<file path="src/rtl/bin2bcd_seq_pkg.sv">
// Shared types and constants for the sequential binary-to-BCD converter.
package bin2bcd_seq_pkg;

  typedef enum logic {
    IDLE  = 1'b0,
    SHIFT = 1'b1
  } state_t;

  localparam int DIGIT_W     = 4;
  localparam int N_DIGITS    = 3;
  localparam int ADD3_THRESH = 5;

endpackage

</file>
<file path="src/rtl/bin2bcd_seq_if.sv">
// Start/busy/done handshake plus result bus between the game FSM and the converter.
interface bin2bcd_seq_if #(
  parameter int IN_W = 8
) ();
  import bin2bcd_seq_pkg::*;

  logic               start;
  logic [IN_W-1:0]    bin_in;
  logic               busy;
  logic               done;
  logic [DIGIT_W-1:0] bcd_hundreds;
  logic [DIGIT_W-1:0] bcd_tens;
  logic [DIGIT_W-1:0] bcd_units;
  logic               ovf;

  modport master (
    output start, bin_in,
    input  busy, done, bcd_hundreds, bcd_tens, bcd_units, ovf
  );

  modport slave (
    input  start, bin_in,
    output busy, done, bcd_hundreds, bcd_tens, bcd_units, ovf
  );

endinterface

</file>
<file path="src/rtl/bin2bcd_seq_add3.sv">
// Per-digit double-dabble correction: digits of 5 or more get +3 before the shift,
// so the shifted digit carries into the next decade. Max result is 12, fits 4 bits.
module bcd_add3_digit
  import bin2bcd_seq_pkg::*;
(
  input  logic [DIGIT_W-1:0] digit_in,
  output logic [DIGIT_W-1:0] digit_out
);

  // Conditional add-3 on a single BCD digit
  always_comb begin
    digit_out = digit_in;
    if (digit_in >= DIGIT_W'(ADD3_THRESH)) begin
      digit_out = digit_in + DIGIT_W'(3);
    end
  end

endmodule

</file>
<file path="src/rtl/bin2bcd_seq.sv">
// Iterative shift-and-add-3 binary-to-BCD converter, one input bit per clock.
//
//   state | meaning
//   ------+-----------------------------------------------------------
//   IDLE  | waiting for start; results hold the last completed value
//   SHIFT | converting; one correction+shift per edge, IN_W edges total
module bin2bcd_seq
  import bin2bcd_seq_pkg::*;
#(
  parameter int IN_W = 8
) (
  input  logic         clk,
  input  logic         rst,
  bin2bcd_seq_if.slave bus
);

  localparam int SCR_W = DIGIT_W * N_DIGITS;
  localparam int CNT_W = $clog2(IN_W + 1);
  localparam int CAT_W = SCR_W + IN_W;

  state_t             state_q, state_d;
  logic [CNT_W-1:0]   cnt_q, cnt_d;
  logic [IN_W-1:0]    bin_q, bin_d;
  logic [SCR_W-1:0]   scr_q, scr_d;
  logic [SCR_W-1:0]   res_q, res_d;
  logic               ovf_q, ovf_d;
  logic               done_q, done_d;

  logic [SCR_W-1:0]   scr_adj;
  logic [CAT_W-1:0]   shifted;

  // Correction stage: one add-3 cell per BCD digit of the scratch register
  for (genvar g = 0; g < N_DIGITS; g++) begin : g_add3
    bcd_add3_digit u_add3 (
      .digit_in  (scr_q[g*DIGIT_W +: DIGIT_W]),
      .digit_out (scr_adj[g*DIGIT_W +: DIGIT_W])
    );
  end

  // Corrected scratch and remaining binary bits move left together
  assign shifted = {scr_adj, bin_q} << 1;

  // State, datapath and result registers
  always_ff @(posedge clk) begin
    if (rst) begin
      state_q <= IDLE;
      cnt_q   <= '0;
      bin_q   <= '0;
      scr_q   <= '0;
      res_q   <= '0;
      ovf_q   <= 1'b0;
      done_q  <= 1'b0;
    end else begin
      state_q <= state_d;
      cnt_q   <= cnt_d;
      bin_q   <= bin_d;
      scr_q   <= scr_d;
      res_q   <= res_d;
      ovf_q   <= ovf_d;
      done_q  <= done_d;
    end
  end

  // Next-state and datapath update; results only move on the final shift
  always_comb begin
    state_d = state_q;
    cnt_d   = cnt_q;
    bin_d   = bin_q;
    scr_d   = scr_q;
    res_d   = res_q;
    ovf_d   = ovf_q;
    done_d  = 1'b0;
    unique case (state_q)
      IDLE: begin
        if (bus.start) begin
          bin_d   = bus.bin_in;
          scr_d   = '0;
          cnt_d   = CNT_W'(IN_W);
          state_d = SHIFT;
        end
      end
      SHIFT: begin
        scr_d = shifted[CAT_W-1 -: SCR_W];
        bin_d = shifted[IN_W-1:0];
        cnt_d = cnt_q - CNT_W'(1);
        if (cnt_q == CNT_W'(1)) begin
          res_d   = shifted[CAT_W-1 -: SCR_W];
          ovf_d   = (shifted[CAT_W-1 -: DIGIT_W] != '0);
          done_d  = 1'b1;
          state_d = IDLE;
        end
      end
      default: state_d = IDLE;
    endcase
  end

  assign bus.busy         = (state_q == SHIFT);
  assign bus.done         = done_q;
  assign bus.bcd_hundreds = res_q[2*DIGIT_W +: DIGIT_W];
  assign bus.bcd_tens     = res_q[1*DIGIT_W +: DIGIT_W];
  assign bus.bcd_units    = res_q[0 +: DIGIT_W];
  assign bus.ovf          = ovf_q;

endmodule

</file>
<file path="src/flat_wrapper.sv">
// flat-port wrapper written by rule: the top's interface ports become plain ports
module bin2bcd_seq_flat import bin2bcd_seq_pkg::*;
#(
  parameter int IN_W = 8
)
  (clk, rst, bus_start, bus_bin_in, bus_busy, bus_done, bus_bcd_hundreds, bus_bcd_tens, bus_bcd_units, bus_ovf);
  bin2bcd_seq_if #(.IN_W(IN_W)) bus_i ();
  input  logic clk;
  input  logic rst;
  input wire logic [$bits(bus_i.start)-1:0] bus_start;
  input wire logic [$bits(bus_i.bin_in)-1:0] bus_bin_in;
  output wire logic [$bits(bus_i.busy)-1:0] bus_busy;
  output wire logic [$bits(bus_i.done)-1:0] bus_done;
  output wire logic [$bits(bus_i.bcd_hundreds)-1:0] bus_bcd_hundreds;
  output wire logic [$bits(bus_i.bcd_tens)-1:0] bus_bcd_tens;
  output wire logic [$bits(bus_i.bcd_units)-1:0] bus_bcd_units;
  output wire logic [$bits(bus_i.ovf)-1:0] bus_ovf;
  assign bus_i.start = bus_start;
  assign bus_i.bin_in = bus_bin_in;
  assign bus_busy = bus_i.busy;
  assign bus_done = bus_i.done;
  assign bus_bcd_hundreds = bus_i.bcd_hundreds;
  assign bus_bcd_tens = bus_i.bcd_tens;
  assign bus_bcd_units = bus_i.bcd_units;
  assign bus_ovf = bus_i.ovf;
  bin2bcd_seq #(.IN_W(IN_W)) u_core (.clk(clk), .rst(rst), .bus(bus_i));
endmodule
</file>
<file path="config.mk">
export PLATFORM = asap7
export DESIGN_NAME = bin2bcd_seq_flat
export DESIGN_NICKNAME = d
export VERILOG_FILES = /design/src/rtl/bin2bcd_seq_pkg.sv /design/src/rtl/bin2bcd_seq_if.sv /design/src/rtl/bin2bcd_seq_add3.sv /design/src/rtl/bin2bcd_seq.sv /design/src/flat_wrapper.sv
export SDC_FILE = /design/constraint.sdc
export NUM_CORES = 1
export LEC_CHECK = 0
export ABC_AREA = 1
export BUFFER_PORTS_ARGS = -buffer_cell BUFx2_ASAP7_75t_R
export CAP_MARGIN = 25
export CORE_MARGIN = 1
export CORE_UTILIZATION = 40
export CORNER = BC
export CTS_CLUSTER_DIAMETER = 10
export DETAILED_ROUTE_END_ITERATION = 12
export PLACE_DENSITY_LB_ADDON = 0.1
export SYNTH_ARGS = -nofsm -noshare
export SYNTH_HDL_FRONTEND = slang
export SYNTH_SLANG_ARGS = --single-unit
</file>
<file path="constraint.sdc">
# times in ps, capacitances in fF
create_clock -name clk -period 210 [get_ports clk]
set_clock_uncertainty 20 [all_clocks]
set_input_delay 31.5 -clock clk [delete_from_list [all_inputs] [get_ports clk]]
set_output_delay 31.5 -clock clk [all_outputs]
set_load 2 [all_outputs]
</file>
==> flow_metrics.tcl, run 1 <==
set metrics [dict create \
    slew_headroom_pct 80.3 \
    drive_above_1_share_pct 36.9 \
    grt_usage_pct 5.82 \
    irDropWorstVdd_mv 4.09 \
    initial_core_util_pct 41.9 \
    areaGrowthSynthToFinish_pct 15.4 \
    synthTopCellsByArea "DFFHQNx1 (38%), AOI21x1 (9.6%), NOR2x1 (5.5%)" \
    cpPeakStageDelay_ps 44 \
    end_kind "output port" \
    cts_setup_buffers 0 \
    critPathTopFamily "buffers and inverters" \
    dr.pass1.iters 2 \
    coreArea_sq_um 72.3 \
    clkLatencyLatePin_ps 40 \
    drt-total-wl_um 478 \
    max_cap_viol_count 0 \
    tightest_slew_ps 63.1 \
    timing.rr.start "u_core.cnt_q[0]" \
    multi_input_area_sq_um 16.0 \
    critPathKind "register to output port" \
    netlist_instances 236 \
    min-delay-start "bus_bin_in[0]" \
    required_ps 159 \
    yosysUniqueCellTypes 27 \
    crit_chain "INVx2 -> BUFx2" \
    layout_common_cells "BUFx2 (39), DFFHQNx1 (39), INVx1 (35), AOI21x1 (25), NOR2x1 (19)" \
    fp.dieH_um 10.7 \
    rows 31 \
    regArea_sq_um 11.4 \
    startpoint "u_core.bus.busy" \
    critPathArrivalTime_ps 132 \
    holdBufCountCts 9 \
    hold_path.class "input port to register" \
    port_buffers 25 \
    place_congestion 0.537 \
    netlist.area_leader.share_pct 37.5 \
    ys_ff_latch 39 \
    tns_ps 0 \
    p_leak_uw 0.0212 \
    cp_max_fo 11 \
    layout_min_cycle_time_ps 184 \
    ant_nets 0 \
    synthesis.nets 247 \
    first_iter_violations 19 \
    fin_util_pct 48.4 \
    routedWlPerCell_um 1.42 \
    path_clk_slew_ps 27 \
    p_per_area_nw_per_um2 15800 \
    hold_viol_final 0 \
    die_area_sq_um 115 \
    ioPinCount 26 \
    fin_crit_sh_pct 87.4 \
    syn_area_sq_um 30.3 \
    vias_per_cell 5.62 \
    ys_seq_area_share_pct 37.5 \
    vias 1888 \
    grt_pass1_wl_um 839 \
    fmaxAchievable_mhz 5450 \
    synth.avg_cell_area_sq_um 0.129 \
    cts_root_buf "BUFx2" \
    cp-start-kind "register" \
    cpMaxStageDelayCell "DFFHQNx1" \
    numCtsBuffers 5 \
    fillers 413 \
    drv_slew 0 \
    grt_setup_unrepaired "no" \
    grt_max_degree 23 \
    clk_path_buf_depth 2 \
    cts_tree "done" \
    setup_violations 0 \
    critPathBufInv 2 \
    diodes 0 \
    nets 284 \
    outcome "completed" \
    post_cts_resized 0 \
    overflow 0 \
    h-tree-depth 2 \
    yosysTopAreaCell "DFFHQNx1" \
    grt_pass1_vias 1888 \
    cts_sinks 39 \
    die_w_um 10.7 \
    ys_warn_count 1 \
    place.detailed.hpwl_um 355 \
    drc_errors 0 \
]
[cell families (layout without fill, tap and decap cells)]
kind of cell              after synthesis  in the layout  synth area share, %
AOI/OAI and AO/OA                      68             68                 25.6
xor gates and xnor gates                6              6                 3.22
buffers and inverters                  51             89                 9.81
DFF                                    39             39                 37.5
and+or+nand+nor                        72             72                 23.8
[metrics by stage]
stage	hold slack, ps	total power, uW	worst slack (ps)	cell area [sq um]	std cells
after floorplan	15.1	373	46.4	30.3	236
after global placement	16.6	386	36.6	33.6	319
after detailed placement	16.7	386	36.8	33.6	319
after CTS	7.66	559	24.7	35.0	336
after global routing	6.85	570	20.7	35.0	336
final	8.36	554	26.5	35.0	336
[per-layer routing]
| metal | track usage, % | wire [um] |
|---|---|---|
| M2 | 13.0 | 214 |
| M3 | 11.2 | 215 |
| M4 | 2.06 | 30 |
| M5 | 2.10 | 17 |
| M6 | 0 | 0 |
| M7 | 0 | 0 |
[power by group]
part	leakage [uW]	switching (uW)	internal [uW]
Clock	0.000582	97.8	78.6
Combinational	0.0142	42.1	37.0
Sequential	0.00639	7.40	291
[registers in the layout, summed over array words and instances, names as in the netlist]
register / count
u_core.scr_q: 12
u_core.cnt_q: 4
u_core.res_q: 12
u_core.bus.busy: 1
u_core.bin_q: 8
u_core.bus.done: 1
u_core.bus.ovf: 1
[cell usage after synthesis]
cell / instances
XOR2x1: 1
OA21x2: 12
NOR2x1: 19
NAND2x2: 2
OR2x2: 3
AOI21x1: 25
AO21x1: 8
OR3x1: 1
NOR2x2: 6
AND3x1: 2
OAI21x1: 12
INVx4: 2
NOR3x1: 2
NAND2x1: 18
AOI211x1: 2
NOR3x2: 1
XOR2x2: 5
BUFx3: 3
INVx2: 4
BUFx12f: 1
AO22x1: 9
BUFx2: 5
AND2x2: 17
AND3x4: 1
DFFHQNx1: 39
INVx1: 35
BUFx6f: 1
[worst min-delay path: cells and delay by family]
family	cells	cell delay, ps
and+or+nand+nor	1	14
AOI/OAI and AO/OA	1	14
buffers and inverters	2	22
[worst paths after layout]
| check | endpoint | slack (ps) | cells after the start |
|---|---|---|---|
| setup / recovery | bus_busy | 26 | 2 |
| hold / removal | u_core.bin_q[0] | 8 | 4 |
| setup reg to reg | u_core.res_q[0] | 35 | 6 |
| hold reg to reg | u_core.res_q[0] | 17 | 1 |
[final cells by class]
type                       instances  share of cell area (%)
inverter                          41                    5.54
clock inverter                     1                   0.208
clock buffer                       7                    2.04
timing repair buffer              40                    8.91
tap                               62                    5.16
sequential                        39                    32.5
multi-input combinational        146                    45.6
No activity file was read; power rests on OpenSTA's default activity.
==> run 2, diff against run 1 <==
--- a/config.mk
+++ b/config.mk
@@ -13,7 +13,6 @@
 export CORNER = BC
 export CTS_CLUSTER_DIAMETER = 10
 export DETAILED_ROUTE_END_ITERATION = 12
-export PLACE_DENSITY_LB_ADDON = 0.1
 export SYNTH_ARGS = -nofsm -noshare
 export SYNTH_HDL_FRONTEND = slang
 export SYNTH_SLANG_ARGS = --single-unit
==> flow_metrics.tcl, run 2 (synthesis results as in run 1) <==
set metrics [dict create \
    fin_crit_sh_pct 91.7 \
    clkLatencyLatePin_ps 40 \
    multi_input_area_sq_um 16.0 \
    cts_tree "done" \
    diodes 0 \
    routedWlPerCell_um 1.41 \
    rrSetupSlack_ps 34 \
    clk_path_buf_depth 2 \
    cp-start-kind "register" \
    slew_headroom_pct 75.8 \
    die_w_um 10.7 \
    critPathKind "register to output port" \
    fp.dieH_um 10.7 \
    required_ps 159 \
    layout_min_cycle_time_ps 192 \
    coreArea_sq_um 72.3 \
    hold_slack_ps 2.06 \
    cpMaxStageDelayCell "DFFHQNx1" \
    p_per_area_nw_per_um2 15900 \
    power_uw 552 \
    cp_max_fo 22 \
    tightest_slew_ps 77.5 \
    drt-total-wl_um 472 \
    end_kind "output port" \
    critPathArrivalTime_ps 141 \
    first_iter_violations 16 \
    ioPinCount 26 \
    regArea_sq_um 11.4 \
    min_delay_path_depth 4 \
    place_congestion 0.526 \
    die_area_sq_um 115 \
    reg2reg_depth 6 \
    outcome "completed" \
    setup_violations 0 \
    critPathBufInv 3 \
    layout_common_cells "DFFHQNx1 (39), BUFx2 (38), INVx1 (35), AOI21x1 (25), NOR2x1 (19)" \
    drive_above_1_share_pct 36.4 \
    irDropWorstVdd_mv 4.56 \
    cts_root_buf "BUFx2" \
    wl_m4_um 32 \
    vias_per_cell 5.57 \
    path_clk_slew_ps 29 \
    nets 282 \
    dr.pass1.iters 2 \
    place.detailed.hpwl_um 330 \
    mostFrequentLayoutCell "DFFHQNx1" \
    wl_m2_um 212 \
    max_cap_viol_count 0 \
    drv_slew 0 \
    fillers 391 \
    grt_pass1_wl_um 816 \
    fmaxAchievable_mhz 5200 \
    cp.depth 3 \
    vias 1861 \
    areaGrowthSynthToFinish_pct 14.7 \
    tns_ps 0 \
    p_leak_uw 0.0210 \
    ant_nets 0 \
    drc_errors 0 \
    hold_path.class "input port to register" \
    critPathTopFamily "buffers and inverters" \
    route.m3.wl_um 210 \
    reg_top3 "u_core.res_q x12, u_core.scr_q x12, u_core.bin_q x8" \
    grt_max_degree 23 \
    grt_pass1_vias 1849 \
    port_buffers 25 \
    overflow 0 \
    grt_usage_pct 5.55 \
    h-tree-depth 2 \
    cts_sinks 39 \
    crit_chain "INVx2 -> BUFx6f -> BUFx2" \
    cpPeakStageDelay_ps 44 \
    numCtsBuffers 5 \
    rows 31 \
    hold_viol_final 0 \
    initial_core_util_pct 41.9 \
    grt_setup_unrepaired "no" \
]
## run 2: report_power, final
| group | switching (uW) | internal (uW) | leakage, uW |
|---|---|---|---|
| sequential | 7.21 | 291 | 0.00639 |
| combinational | 41.8 | 35.7 | 0.0141 |
| clock | 97.9 | 78.5 | 0.000582 |
## run 2: metal layers
layer | vias to the layer above | GRT usage (%) | share of wire, %
M5 | 0 | 1.61 | 3.2
M7 | - | 0 | 0
M3 | 52 | 10.4 | 44
M2 | 981 | 13.0 | 45
M4 | 18 | 2.06 | 6.8
M6 | 0 | 0 | 0
M1 | 810 | - | -
## run 2: stage by stage
stage                     cells  util (%)  worst slack (ps)  instance area, sq um
after CTS                   334      48.1              16.9                  34.8
after detailed placement    318      46.2              36.4                  33.4
after floorplan             236         -              46.4                  30.3
after global routing        334      48.1              12.6                  34.8
after global placement      318      46.2              34.8                  33.4
final                       334      48.1              17.5                  34.8
## run 2: final timing paths
| path | endpoint | from |
|---|---|---|
| worst min register to register | u_core.res_q[0] | u_core.res_q[0] |
| worst min-delay path | u_core.bus.ovf | rst |
| worst max-delay path | bus_busy | u_core.bus.busy |
| worst max register to register | u_core.res_q[0] | u_core.cnt_q[0] |
## run 2: area by class of cell
| cell class | count | share of cell area (%) |
|---|---|---|
| tap | 62 | 5.20 |
| inverter | 41 | 5.57 |
| timing repair buffer | 38 | 8.34 |
| clock buffer | 7 | 2.05 |
| sequential | 39 | 32.7 |
| clock inverter | 1 | 0.210 |
| multi-input combinational | 146 | 45.9 |
## run 2: what timing repair did
item                                   in CTS  in global routing
gates resized for setup                     0                  0
endpoints found under the hold margin       8                  0
hold buffers                                8                  0
setup buffers                               0                  0
## run 2: tightest hold or removal path: cells and delay by family
family	cells	cell delay [ps]
AOI/OAI and AO/OA	2	16
buffers and inverters	2	28
==> run 3, diff against run 2 <==
--- a/config.mk
+++ b/config.mk
@@ -13,6 +13,7 @@
 export CORNER = BC
 export CTS_CLUSTER_DIAMETER = 10
 export DETAILED_ROUTE_END_ITERATION = 12
+export MAX_ROUTING_LAYER = M5
 export SYNTH_ARGS = -nofsm -noshare
 export SYNTH_HDL_FRONTEND = slang
 export SYNTH_SLANG_ARGS = --single-unit
==> flow_metrics.tcl, run 3 (synthesis results as in run 1) <==
set metrics [dict create \
    critPathArrivalTime_ps 140 \
    drive_above_1_share_pct 36.9 \
    fmaxAchievable_mhz 5210 \
    grt_pass1_vias 1811 \
    rrSetupSlack_ps 36 \
    die_w_um 10.7 \
    post-route-cell-area_sq_um 35.0 \
    place_area_sq_um 33.5 \
    regArea_sq_um 11.4 \
    initial_core_util_pct 41.9 \
    mostFrequentLayoutCell "BUFx2" \
    post_cts_resized 0 \
    fin_crit_sh_pct 91.3 \
    outcome "completed" \
    ant_nets 0 \
    coreArea_sq_um 72.3 \
    reg2reg_depth 6 \
    cts_root_buf "BUFx2" \
    drv_slew 0 \
    tns_ps 0 \
    max_cap_viol_count 0 \
    fp.dieH_um 10.7 \
    grt_max_degree 23 \
    overflow 0 \
    reg_top3 "u_core.res_q x12, u_core.scr_q x12, u_core.bin_q x8" \
    areaGrowthSynthToFinish_pct 15.4 \
    hold_viol_final 0 \
    startpoint "u_core.bus.busy" \
    p_per_area_nw_per_um2 15600 \
    drc_errors 0 \
    rows 31 \
    layout_common_cells "BUFx2 (41), DFFHQNx1 (39), INVx1 (35), AOI21x1 (25), NOR2x1 (19)" \
    vias 1890 \
    layout_min_cycle_time_ps 192 \
    timing.rr.start "u_core.cnt_q[0]" \
    hold_path.class "input port to register" \
    place_congestion 0.541 \
    wl_m4_um 29 \
    p_leak_uw 0.0212 \
    first_iter_violations 37 \
    setup_violations 0 \
    nets 285 \
    slew_headroom_pct 74.7 \
    routedWlPerCell_um 1.43 \
    die_area_sq_um 115 \
    route.m3.wl_um 215 \
    numCtsBuffers 5 \
    cp-start-kind "register" \
    cts_sinks 39 \
    highest_layer "M5" \
    place.detailed.hpwl_um 339 \
    clk_path_buf_depth 2 \
    ioPinCount 26 \
    port_buffers 25 \
    clkLatencyLatePin_ps 39 \
    drt-total-wl_um 479 \
    diodes 0 \
    cts_tree "done" \
    multi_input_area_sq_um 16.0 \
    cp-endpoint "bus_busy" \
    grt_setup_unrepaired "no" \
    irDropWorstVdd_mv 3.70 \
    dr.pass1.iters 2 \
    grt_pass1_wl_um 833 \
    required_ps 159 \
    h-tree-depth 2 \
    tightest_slew_ps 81.1 \
    wl_m2_um 217 \
    r2r_end "u_core.res_q[0]" \
    fillers 387 \
    vias_per_cell 5.63 \
    grt_usage_pct 7.42 \
    end_kind "output port" \
    cp_max_fo 22 \
    critPathKind "register to output port" \
    path_clk_slew_ps 25 \
]
## run 3: changes by cell type in the layout (fill, tap and decap cells not counted)
cell,delta
BUFx6f,+1
BUFx2,+3
INVx3,-1
BUFx3,-1
## run 3: how the worst min path moves through the flow
stage	cells after the start	end	start	slack [ps]
after detailed placement	1	u_core.res_q[0]	u_core.res_q[0]	17
after global placement	1	u_core.res_q[0]	u_core.res_q[0]	16
after CTS	4	u_core.bin_q[0]	bus_bin_in[0]	8
final	4	u_core.bin_q[0]	bus_bin_in[0]	9
after global routing	4	u_core.bin_q[0]	bus_bin_in[0]	7
after floorplan	1	u_core.res_q[0]	u_core.res_q[0]	15
## run 3: power breakdown
part	internal [uW]	switching [uW]	leakage, uW	total (uW)
Sequential	291	7.34	0.00639	298
Clock	75.8	91.6	0.000533	167
Combinational	37.0	42.1	0.0142	79.1
Total	404	141	0.0212	545
## run 3: area by class of cell
class / count / share of cell area, %
inverters: 41 / 5.54
well taps: 62 / 5.17
repair buffers: 41 / 9.08
flip-flops and latches: 39 / 32.5
multi-input cells: 146 / 45.7
clock buffers: 7 / 2.04
## run 3: routing by layer
layer	vias up	track usage [%]
M3	53	10.5
M2	1006	13.4
M1	814	-
M6	0	-
M4	17	2.27
M7	-	-
M5	0	1.73
## run 3: what timing repair did
| item | CTS | global route |
|---|---|---|
| setup buffers | 0 | 0 |
| hold buffers | 11 | 0 |
| hold endpoints to repair | 12 | 0 |
## run 3: worst max-delay path, stage by stage (launching register included)
cell      delay [ps]
DFFHQNx1          44
INVx2             11
BUFx6f            22
BUFx2             21
## run 3: through the flow
| step | util, % | total power, uW | cells | hold WS (ps) | setup slack (ps) |
|---|---|---|---|---|---|
| final | 48.4 | 545 | 336 | 9.41 | 18.2 |
| after global routing | 48.4 | 561 | 336 | 7.06 | 13.4 |
| after CTS | 48.4 | 550 | 336 | 7.72 | 18.4 |
| after detailed placement | 46.3 | 385 | 318 | 16.6 | 35.7 |
| after global placement | 46.3 | 385 | 318 | 16.1 | 35.3 |
| after floorplan | - | 373 | 236 | 15.1 | 46.4 |
